**src/rtl/tcp_tx_arbiter.sv**
```systemverilog
// Arbitrates the shared TCP/IP frame writer between control and data segment requests.
// Optional frame statistics counters are built when TCP_TX_ARB_STATS_EN is defined.
module tcp_tx_arbiter #(
  parameter int unsigned IFG_CYC      = 12,
  parameter int unsigned TIMEOUT_CYC  = 65535,
  parameter int unsigned MAX_CTRL_RUN = 4
) (
  input  logic        clk,
  input  logic        rst_n,
  input  logic        ctrl_req_i,
  input  logic        data_req_i,
  input  logic        tx_done_i,
  output logic        ctrl_start_o,
  output logic        data_start_o,
  output logic        sel_data_o,
  output logic        busy_o,
  output logic        ctrl_pend_o,
  output logic        data_pend_o,
  output logic        timeout_o,
  output logic [15:0] ctrl_cnt_o,
  output logic [15:0] data_cnt_o
);

  localparam int unsigned WD_W    = (TIMEOUT_CYC > 1) ? $clog2(TIMEOUT_CYC) : 1;
  localparam int unsigned GAP_W   = (IFG_CYC > 1) ? $clog2(IFG_CYC) : 1;
  localparam int unsigned RUN_W   = (MAX_CTRL_RUN > 0) ? $clog2(MAX_CTRL_RUN + 1) : 1;
  localparam int unsigned WD_LAST  = (TIMEOUT_CYC > 1) ? (TIMEOUT_CYC - 2) : 0;
  localparam int unsigned GAP_LAST = (IFG_CYC > 0) ? (IFG_CYC - 1) : 0;

  localparam logic [1:0] S_IDLE  = 2'd0;
  localparam logic [1:0] S_GRANT = 2'd1;
  localparam logic [1:0] S_BUSY  = 2'd2;
  localparam logic [1:0] S_GAP   = 2'd3;

  logic [1:0]       state_q, state_d;
  logic             ctrl_pend_q, ctrl_pend_d;
  logic             data_pend_q, data_pend_d;
  logic             ctrl_start_q, ctrl_start_d;
  logic             data_start_q, data_start_d;
  logic             sel_q, sel_d;
  logic             busy_q, busy_d;
  logic             timeout_q, timeout_d;
  logic [WD_W-1:0]  wd_q, wd_d;
  logic [GAP_W-1:0] gap_q, gap_d;
  logic [RUN_W-1:0] run_q, run_d;
  logic             ctrl_eff_c, data_eff_c, pick_data_c;

  assign ctrl_eff_c  = ctrl_pend_q | ctrl_req_i;
  assign data_eff_c  = data_pend_q | data_req_i;
  // Data wins only when control is idle or has used up its run budget.
  assign pick_data_c = data_eff_c & (~ctrl_eff_c | (run_q == RUN_W'(MAX_CTRL_RUN)));

  always_comb begin
    state_d      = state_q;
    ctrl_pend_d  = ctrl_pend_q | ctrl_req_i;
    data_pend_d  = data_pend_q | data_req_i;
    ctrl_start_d = 1'b0;
    data_start_d = 1'b0;
    sel_d        = sel_q;
    timeout_d    = 1'b0;
    wd_d         = wd_q;
    gap_d        = gap_q;
    run_d        = run_q;
    case (state_q)
      S_IDLE: begin
        if (ctrl_eff_c | data_eff_c) begin
          state_d = S_GRANT;
          sel_d   = pick_data_c;
          if (pick_data_c) begin
            data_start_d = 1'b1;
            data_pend_d  = 1'b0;
            run_d        = '0;
          end else begin
            ctrl_start_d = 1'b1;
            ctrl_pend_d  = 1'b0;
            if (!data_eff_c) begin
              run_d = '0;
            end else if (run_q != RUN_W'(MAX_CTRL_RUN)) begin
              run_d = run_q + RUN_W'(1);
            end
          end
        end
      end
      S_GRANT: begin
        state_d = S_BUSY;
        wd_d    = '0;
      end
      S_BUSY: begin
        if (tx_done_i) begin
          wd_d    = '0;
          gap_d   = '0;
          state_d = (IFG_CYC == 0) ? S_IDLE : S_GAP;
        end else if (32'(wd_q) >= WD_LAST) begin
          wd_d      = '0;
          timeout_d = 1'b1;
          state_d   = S_IDLE;
        end else begin
          wd_d = wd_q + WD_W'(1);
        end
      end
      default: begin
        if (32'(gap_q) >= GAP_LAST) begin
          state_d = S_IDLE;
        end else begin
          gap_d = gap_q + GAP_W'(1);
        end
      end
    endcase
    busy_d = (state_d != S_IDLE);
  end

  always_ff @(posedge clk or negedge rst_n) begin
    if (!rst_n) begin
      state_q      <= S_IDLE;
      ctrl_pend_q  <= 1'b0;
      data_pend_q  <= 1'b0;
      ctrl_start_q <= 1'b0;
      data_start_q <= 1'b0;
      sel_q        <= 1'b0;
      busy_q       <= 1'b0;
      timeout_q    <= 1'b0;
      wd_q         <= '0;
      gap_q        <= '0;
      run_q        <= '0;
    end else begin
      state_q      <= state_d;
      ctrl_pend_q  <= ctrl_pend_d;
      data_pend_q  <= data_pend_d;
      ctrl_start_q <= ctrl_start_d;
      data_start_q <= data_start_d;
      sel_q        <= sel_d;
      busy_q       <= busy_d;
      timeout_q    <= timeout_d;
      wd_q         <= wd_d;
      gap_q        <= gap_d;
      run_q        <= run_d;
    end
  end

  assign ctrl_start_o = ctrl_start_q;
  assign data_start_o = data_start_q;
  assign sel_data_o   = sel_q;
  assign busy_o       = busy_q;
  assign ctrl_pend_o  = ctrl_pend_q;
  assign data_pend_o  = data_pend_q;
  assign timeout_o    = timeout_q;

`ifdef TCP_TX_ARB_STATS_EN
  logic [15:0] ctrl_cnt_q, data_cnt_q;

  // Counts advance on the grant edge, so they already include the frame in its GRANT cycle.
  always_ff @(posedge clk or negedge rst_n) begin
    if (!rst_n) begin
      ctrl_cnt_q <= '0;
      data_cnt_q <= '0;
    end else begin
      if (ctrl_start_d) ctrl_cnt_q <= ctrl_cnt_q + 16'd1;
      if (data_start_d) data_cnt_q <= data_cnt_q + 16'd1;
    end
  end

  assign ctrl_cnt_o = ctrl_cnt_q;
  assign data_cnt_o = data_cnt_q;
`else
  assign ctrl_cnt_o = 16'h0000;
  assign data_cnt_o = 16'h0000;
`endif

endmodule

```
**config.mk**
```make
export PLATFORM = asap7
export DESIGN_NAME = tcp_tx_arbiter
export DESIGN_NICKNAME = d
export VERILOG_FILES = /design/src/rtl/tcp_tx_arbiter.sv
export SDC_FILE = /design/constraint.sdc
export NUM_CORES = 1
export LEC_CHECK = 0
export ABC_AREA = 1
export BUFFER_PORTS_ARGS = -buffer_cell BUFx3_ASAP7_75t_R
export CORE_AREA = 2.5 2.5 10.4 10.6
export CORNER = WC
export DETAILED_ROUTE_END_ITERATION = 12
export DIE_AREA = 0 0 12.9 13.1
export MAX_ROUTING_LAYER = M5
export PLACE_DENSITY = 0.7
export SYNTH_ARGS = -nofsm -noshare
export SYNTH_HDL_FRONTEND = slang
export SYNTH_SLANG_ARGS = --single-unit
```
**constraint.sdc**
```tcl
# times in ps, capacitances in fF
create_clock -name clk -period 499 [get_ports clk]
set_input_delay 99.8 -clock clk [delete_from_list [all_inputs] [get_ports clk]]
set_output_delay 99.8 -clock clk [all_outputs]
set_load 5 [all_outputs]
```
==> results.yml, run 1 <==
synth:
  yosys_warnings: 1
  yosysTopAreaCell: "DFFASRHQNx1"
  seq_area_frac_synth: 0.4000
  synth_top_area_frac: 0.4000
  ys_top_cells_by_area: "DFFASRHQNx1 40%, NAND2x1 8.1%, BUFx2 7.9%, NOR2x1 6.9%, INVx1 4.8%"
  ys_ff_latch: 32
  syn-mean-instance-area_um2: 0.1307
  syn_area_um2: 30.33
  synthCells: 232
  synth_cell_types: 26
global_route:
  grt.overflow.total: 0
  grt_util_all_layers: 0.05092
  grt_pass1_vias: 1696
  grt_pass1_wl_um: 835
  grt_max_degree: 33
critical_path:
  crit_chain: "NOR2x1 -> NAND2x1 -> NOR2x1 -> NAND2x1 -> XOR2x2 -> OAI21x1"
  endpoint_kind: "flip-flop"
  path_depth: 6
  reg2reg_setup_slack_ps: 70
  crit_end: "wd_q[8]"
  path_delay_family: "simple AND/OR/NAND/NOR gates"
  timing.rr.end: "wd_q[8]"
  crit_type: "flip-flop to flip-flop"
  worstPathRequired_ps: 547
  worstReg2RegStart: "wd_q[0]"
  reg2regPathDepth: 6
  worst-path-buf-inv: 0
  critPathMaxFanout: 6
  cp-startpoint: "wd_q[0]"
  max_stage_delay_ps: 133
  cp-start-kind: "flip-flop"
  crit_slowest_cell: "DFFASRHQNx1"
  arrival_ps: 476
sta:
  fin_crit_sh: 0.8592
  max_slew_margin: 0.5330
  drv_slew: 0
  skew_ps: 7.328
  setup_viol: 0
  worstMarginPinSlew_ps: 149.4
  finalHoldViolations: 0
  layout_min_cycle_time_ps: 428.7
  fmax_mhz: 2333
  rsz0062_at_grt: "false"
  setup_tns_ps: 0
job:
  maxCapViolCount: 0
cts:
  cts_buffers: 5
  root_buffer: "BUFx2"
  postCtsHoldBufs: 0
  cts_tree: "done"
  insertion_delay_ps: 76
  cts-htree-levels: 2
  cts_max_path_buffers: 2
  clk_pin_slew_worst_paths_ps: 51
  post-cts-setup-buffers: 0
  clock-sinks: 32
  ctsResizeCount: 0
floorplanning:
  initial_core_util: 0.4946
  die_w_um: 12.90
  dieArea_um2: 169.0
  core_um2: 61.31
  die_y_um: 13.10
  rows: 29
  ios: 44
layout:
  n_antenna_cell: 0
  fin_cells: 335
  final_cell_area_um2: 33.61
  drive_gt1_frac: 0.1516
  finalNetCount: 281
  nFillCells: 363
  area_growth_pct: 10.82
detailed_routing:
  vias: 1811
  ant_nets: 0
  drt-vias-per-instance: 5.406
  dr.pass1.iters: 2
  post_drt_wl_per_cell_um: 1.555
  drc: 0
  drt_wl_total_um: 521
  first_iter_violations: 35
power_and_ir_drop:
  peakVddDrop_mv: 1.992
  p_leak_nw: 284.9
  p_per_area_mw_per_mm2: 6780
placed_design:
  dpl.hpwl_um: 426.9
  place_inst: 327
  finalWeightedCongestion: 0.5905
  placed_cell_area_um2: 32.88
  io_buffers: 11
min_path:
  holdCritPathClass: "input pin to async pin"
outcome:
  outcome: "finished, final reports clean"
==> worst min-delay path by stage <==
stage	from	endpoint	slack, ps	depth (start not counted)
global placement	wd_q[9]	wd_q[9]	86	1
finish	rst_n	wd_q[7]	32	1
global route	rst_n	wd_q[7]	30	1
detailed placement	wd_q[9]	wd_q[9]	88	1
CTS	rst_n	gap_q[0]	34	1
floorplan	rst_n	busy_o	72	0
==> where the power goes <==
| part | switching (W) | total [W] | internal (W) |
|---|---|---|---|
| sequential | 0.0000156 | 0.0000779 | 0.0000622 |
| clock | 0.0000215 | 0.0000376 | 0.0000161 |
| combinational | 0.0000707 | 0.000112 | 0.0000415 |
| total | 0.000108 | 0.000228 | 0.000120 |
==> synth_stat cells <==
cell type    count
INVx4            1
NOR2x1          24
OAI22x1          1
TIELOx1          1
AND4x1           2
AOI22x1          1
AND3x1           8
OAI21x1         10
BUFx4f           1
BUFx2           33
TIEHIx1          1
XOR2x2           5
OA21x2           6
AO21x1           9
DFFASRHQNx1     32
NOR2x2           3
XNOR2x2          2
BUFx6f           2
NAND2x1         28
OR3x1            2
AND2x2           6
AOI21x1          6
INVx1           33
NOR3x1           4
NAND3x1          5
AOI211x1         6
==> cells by family (layout without fill, tap and decap cells) <==
kind of cell,Yosys count,count (layout),synth area share
AOI/OAI and AO/OA,39,39,0.1519
DFF,32,32,0.4000
and+or+nand+nor,82,82,0.2649
xor gates and xnor gates,7,7,0.03702
buffers and inverters,70,53,0.1433
other,2,64,0.002885
==> cells in the final DEF, fill, tap and decap left out, drive strengths merged, types with 8 or more instances in the layout <==
| cell | instances |
|---|---|
| AO21 | 9 |
| NAND2 | 28 |
| BUF | 17 |
| TIEHI | 32 |
| TIELO | 32 |
| INV | 36 |
| OAI21 | 10 |
| NOR2 | 27 |
| AND3 | 8 |
| DFFASRHQN | 32 |
==> sequential cells by signal, indices dropped and copies added, names as in the netlist, 2 cells and up <==
signal   count
state_q      2
wd_q        16
gap_q        4
run_q        3
==> worst register-to-register path: cells and delay by family (launching register included) <==
| family | cells | stage delay (ps) |
|---|---|---|
| DFF | 1 | 133 |
| and+or+nand+nor | 4 | 201 |
| AOI/OAI and AO/OA | 1 | 17 |
| xor gates and xnor gates | 1 | 49 |
==> layout make-up <==
class	instances	area, um^2	share of cell area
Timing Repair Buffer	11	0.9623	0.02863
Clock buffer	6	0.5686	0.01692
Inverter	34	1.531	0.04555
Sequential cell	32	12.13	0.3610
Tap cell	58	1.691	0.05033
Tie cell	64	2.799	0.08330
Multi-Input combinational cell	128	13.76	0.4095
Clock inverter	2	0.1604	0.004772
==> metrics by stage <==
stage	power (W)	worst slack, ps	utilization	hold slack, ps
after floorplan	0.0001860	119.5	-	71.55
after global placement	0.0001921	77.69	0.5363	85.64
after detailed placement	0.0001927	77.69	0.5363	87.61
after CTS	0.0002301	68.23	0.5482	33.64
after global routing	0.0002392	53.69	0.5482	30.09
final	0.0002279	70.28	0.5482	32.38
==> per-layer routing <==
| layer | global-route usage | routed length [um] |
|---|---|---|
| M3 | 0.07996 | 261 |
| M5 | 0.01270 | 33 |
| M6 | - | 0 |
| M4 | 0.02431 | 55 |
| M7 | - | 0 |
| M2 | 0.07390 | 171 |
Note: power is estimated with default switching activity, not from simulation.
==> inputs of run 2 (changes only) <==
--- a/config.mk
+++ b/config.mk
@@ -7,12 +7,14 @@
 export LEC_CHECK = 0
 export ABC_AREA = 1
 export BUFFER_PORTS_ARGS = -buffer_cell BUFx3_ASAP7_75t_R
-export CORE_AREA = 2.5 2.5 10.4 10.6
+export CORE_AREA = 1 1 8.9 9.1
 export CORNER = WC
+export CTS_CLUSTER_SIZE = 14
 export DETAILED_ROUTE_END_ITERATION = 12
-export DIE_AREA = 0 0 12.9 13.1
+export DIE_AREA = 0 0 9.9 10.1
 export MAX_ROUTING_LAYER = M5
 export PLACE_DENSITY = 0.7
+export SKIP_LAST_GASP = 1
 export SYNTH_ARGS = -nofsm -noshare
 export SYNTH_HDL_FRONTEND = slang
 export SYNTH_SLANG_ARGS = --single-unit
==> run 2 against run 1 <==
Sequential cell count unchanged. Power decreased by 0.92%. Worst hold slack improved by 2.9 ps. Die area decreased by 41%. Maximum frequency increased by 1.0%. Critical path depth unchanged. Combinational power about the same. Cell area decreased by 0.13%. Worst setup slack improved by 4.2 ps. Clock power decreased by 6.6%. Routed wire length decreased by 13%. Clock-buffer cell count increased by 2. Critical path type unchanged. Largest cell class unchanged. Largest power group unchanged.
==> results.yml, run 2 (synthesized netlist as in run 1, its figures left out) <==
outcome:
  outcome: "finished, final reports clean"
floorplanning:
  die_w_um: 9.900
  core_um2: 61.31
  dieArea_um2: 99.99
  ios: 44
  initial_core_util: 0.4946
  rows: 29
  die_y_um: 10.10
cts:
  cts-htree-levels: 2
  cts_buffers: 5
  clock-sinks: 32
  postCtsHoldBufs: 0
  post-cts-setup-buffers: 0
  insertion_delay_ps: 74
  clk_pin_slew_worst_paths_ps: 44
  root_buffer: "BUFx2"
  cts_tree: "done"
  cts_max_path_buffers: 2
  ctsResizeCount: 0
critical_path:
  path_delay_family: "simple AND/OR/NAND/NOR gates"
  crit_chain: "NOR2x1 -> NAND2x1 -> NOR2x1 -> NAND2x1 -> XOR2x2 -> OAI21x1"
  worstPathRequired_ps: 543
  crit_type: "flip-flop to flip-flop"
  endpoint_kind: "flip-flop"
  critPathMaxFanout: 6
  arrival_ps: 469
  max_stage_delay_ps: 131
  crit_slowest_cell: "DFFASRHQNx1"
  worst-path-buf-inv: 0
  cp-start-kind: "flip-flop"
sta:
  worstMarginPinSlew_ps: 147.9
  setup_viol: 0
  setup_tns_ps: 0
  finalHoldViolations: 0
  skew_ps: 6.675
  layout_min_cycle_time_ps: 424.5
  drv_slew: 0
  max_slew_margin: 0.5379
  fin_hold_ws_ps: 35.30
  fin_crit_sh: 0.8507
  rsz0062_at_grt: "false"
  fmax_mhz: 2356
global_route:
  grt_pass1_wl_um: 758
  grt_pass1_vias: 1750
  grt_max_degree: 33
  grt_util_all_layers: 0.07713
  grt.overflow.total: 0
layout:
  final_cell_area_um2: 33.56
  most-common-layout-cells: "33 x INVx1, 32 x TIELOx1, 32 x DFFASRHQNx1, 32 x TIEHIx1, 28 x NAND2x1"
  top_register: "wd_q"
  largest_registers: "wd_q: 16 flops, gap_q: 4 flops, run_q: 3 flops"
  drive_gt1_frac: 0.1516
  largest_reg_flops: 16
  n_antenna_cell: 0
  fin_cells: 335
  final_common_cell: "INVx1"
  area_growth_pct: 10.67
  finalNetCount: 281
detailed_routing:
  drt-vias-per-instance: 5.382
  route.m4.wl_um: 18
  wl_m2_um: 176
  wl_m3_um: 222
  drc: 0
  first_iter_violations: 24
  post_drt_wl_per_cell_um: 1.349
  vias: 1803
  dr.pass1.iters: 2
  drt_wl_total_um: 452
  ant_nets: 0
power_and_ir_drop:
  intPower_w: 0.0001200
  p_seq_frac: 0.346
  p_per_area_mw_per_mm2: 6726
  p_leak_nw: 283.4
  peakVddDrop_mv: 1.875
  clockPowerShare: 0.155
  p_switching_w: 0.0001055
  switching_share: 0.4673
  finalPower_w: 0.0002258
  p_comb_frac: 0.498
placed_design:
  place_inst: 327
  finalWeightedCongestion: 0.5817
  dpl.hpwl_um: 360.8
  placed_cell_area_um2: 32.88
  io_buffers: 11
min_path:
  holdCritPathClass: "input pin to async pin"
job:
  maxCapViolCount: 0
-- run 2: per-stage QoR --
step	setup slack [ps]	utilization
6_report	74.51	0.5474
5_1_grt	55.39	0.5474
4_1_cts	70.96	0.5474
3_5_place_dp	78.96	0.5363
3_3_place_gp	77.84	0.5363
2_1_floorplan	119.5	-
-- run 2: metal layers --
layer,part of all wire,GRT usage,vias to the layer above
M7,0,-,-
M6,0,-,0
M5,0.075,0.03063,0
M4,0.040,0.01703,38
M3,0.49,0.1171,67
M2,0.39,0.1260,981
M1,-,-,717
-- run 2: power by group through the flow --
stage | clock network, W | registers [W] | logic [W]
detailed placement | 0 | 0.0000796 | 0.000113
finish | 0.0000351 | 0.0000781 | 0.000113
CTS | 0.0000360 | 0.0000784 | 0.000113
floorplan | 0 | 0.0000736 | 0.000112
global placement | 0 | 0.0000796 | 0.000112
global route | 0.0000377 | 0.0000795 | 0.000119
-- run 2: path summary, 6_finish.rpt --
kind	start	end	slack (ps)	cells past startpoint
hold reg to reg	wd_q[15]	wd_q[15]	88	1
setup / recovery	wd_q[0]	wd_q[8]	75	6
max in group asynchronous	rst_n	wd_q[4]	418	1
hold / removal	rst_n	busy_o	35	1
min in group clk	ctrl_req_i	ctrl_pend_o	49	3
setup reg to reg	wd_q[0]	wd_q[8]	75	6
-- run 2: area by class of cell --
type	count	area (um^2)
Fill cell	340	27.75
Inverter	34	1.531
Clock buffer	8	0.6853
Tap cell	58	1.691
Timing Repair Buffer	11	0.9623
Tie cell	64	2.799
Sequential cell	32	12.13
Multi-Input combinational cell	128	13.76
==> inputs of run 3 (changes only) <==
==> constraint.sdc (replaced) <==
# times in ps, capacitances in fF
create_clock -name clk -period 440 [get_ports clk]
set_input_delay 88 -clock clk [delete_from_list [all_inputs] [get_ports clk]]
set_output_delay 88 -clock clk [all_outputs]
set_load 5 [all_outputs]
==> run 3 against run 2 <==
Worst setup slack worse by 33 ps. Register-to-register slack worse by 33 ps. Critical endpoint unchanged. Clock power up 19%. Worst hold slack worse by 13 ps. Sequential cell count unchanged. Via count up 0.72%. Cell count up 0.90%. Global-route usage down 0.065 points. Routed wire length down 0.88%. Combinational power up 16%. Critical path depth unchanged. Die area unchanged. Highest routed layer unchanged.
==> results.yml, run 3 (synthesized netlist as in run 1, its figures left out) <==
outcome:
  outcome: "finished, final reports clean"
sta:
  layout_min_cycle_time_ps: 398.5
  setup_viol: 0
  fin_crit_sh: 0.9058
  setup_tns_ps: 0
  skew_ps: 8.353
  finalHoldViolations: 0
  worstMarginPinSlew_ps: 146.1
  drv_slew: 0
  max_slew_margin: 0.5435
  rsz0062_at_grt: "false"
  fmax_mhz: 2509
power_and_ir_drop:
  p_leak_nw: 289.0
  p_per_area_mw_per_mm2: 7706
  peakVddDrop_mv: 1.976
cts:
  cts_max_path_buffers: 2
  cts_buffers: 5
  post-cts-setup-buffers: 0
  cts_tree: "done"
  clock-sinks: 32
  postCtsHoldBufs: 0
  cts-htree-levels: 2
  ctsResizeCount: 0
  insertion_delay_ps: 76
  clk_pin_slew_worst_paths_ps: 48
  root_buffer: "BUFx2"
critical_path:
  crit_slowest_cell: "DFFASRHQNx1"
  crit_type: "flip-flop to flip-flop"
  max_stage_delay_ps: 133
  arrival_ps: 447
  endpoint_kind: "flip-flop"
  cp-start-kind: "flip-flop"
  worstPathRequired_ps: 488
  critPathMaxFanout: 6
  crit_chain: "NOR2x1 -> NAND2x1 -> NOR2x1 -> NAND2x1 -> XOR2x2 -> OAI21x1"
  path_delay_family: "simple AND/OR/NAND/NOR gates"
  worst-path-buf-inv: 0
floorplanning:
  die_w_um: 9.900
  core_um2: 61.31
  initial_core_util: 0.4946
  die_y_um: 10.10
  rows: 29
  ios: 44
  dieArea_um2: 99.99
global_route:
  busiest_layer: "M2"
  grtUsagem2: 0.1324
  grt_util_all_layers: 0.07648
  grt_pass1_wl_um: 755
  grt_pass1_vias: 1742
  grt.overflow.total: 0
  grt_max_degree: 33
  gr-usage-m3: 0.1091
  globalRoutem4Util: 0.02028
layout:
  most-common-layout-cells: "33 x INVx1, 32 x TIELOx1, 32 x DFFASRHQNx1, 32 x TIEHIx1, 28 x NAND2x1"
  n_antenna_cell: 0
  fin_cells: 338
  final_common_cell: "INVx1"
  final_cell_area_um2: 33.81
  area_growth_pct: 11.49
  largest_registers: "wd_q: 16 flops, gap_q: 4 flops, run_q: 3 flops"
  finalNetCount: 284
  top_register: "wd_q"
  largest_reg_flops: 16
  drive_gt1_frac: 0.1607
detailed_routing:
  post_drt_wl_per_cell_um: 1.325
  vias: 1816
  drc: 0
  drt-vias-per-instance: 5.373
  ant_nets: 0
  drt_wl_total_um: 448
  first_iter_violations: 13
  dr.pass1.iters: 4
placed_design:
  finalWeightedCongestion: 0.5682
  place_inst: 330
  dpl.hpwl_um: 357.4
  io_buffers: 11
  placed_cell_area_um2: 33.10
job:
  maxCapViolCount: 0
min_path:
  holdCritPathClass: "input pin to async pin"
run 3: stage by stage:
| stage | total power (W) | hold WS, ps | util | worst slack, ps |
|---|---|---|---|---|
| 2_1_floorplan | 0.0002109 | 59.75 | - | 60.47 |
| 3_3_place_gp | 0.0002204 | 86.54 | 0.5398 | 48.04 |
| 3_5_place_dp | 0.0002207 | 85.67 | 0.5398 | 47.30 |
| 4_1_cts | 0.0002626 | 20.63 | 0.5515 | 40.61 |
| 5_1_grt | 0.0002717 | 20.20 | 0.5515 | 30.15 |
| 6_report | 0.0002606 | 21.80 | 0.5515 | 41.45 |
run 3: worst paths after layout:
| check | start | endpoint | slack (ps) | depth (start not counted) |
|---|---|---|---|---|
| setup / recovery | wd_q[0] | wd_q[8] | 41 | 6 |
| hold / removal | rst_n | gap_q[1] | 22 | 1 |
| setup reg to reg | wd_q[0] | wd_q[8] | 41 | 6 |
| hold reg to reg | wd_q[9] | wd_q[9] | 85 | 1 |
| max in group asynchronous | rst_n | wd_q[9] | 372 | 1 |
| min in group clk | ctrl_req_i | ctrl_pend_o | 34 | 3 |
run 3: power breakdown:
part           leakage, nW   total, W  switching (W)  internal [W]
Sequential            66.8  0.0000884      0.0000178     0.0000706
Clock                 11.0  0.0000416      0.0000226     0.0000190
Combinational          211   0.000131      0.0000812     0.0000491
Total                  289   0.000261       0.000122      0.000139
run 3: layout make-up:
class,count,area (um^2)
clock buffer,7,0.6415
clock inverter,1,0.07290
fill,370,27.50
inverter,34,1.531
multi-input combinational,128,13.76
sequential,32,12.13
tap,58,1.691
tie,64,2.799
timing repair buffer,14,1.181
run 3: layer usage:
| metal | share of wire | routed length, um |
|---|---|---|
| M6 | 0 | 0 |
| M7 | 0 | 0 |
| M3 | 0.47 | 210 |
| M4 | 0.051 | 23 |
| M2 | 0.40 | 180 |
| M5 | 0.074 | 33 |
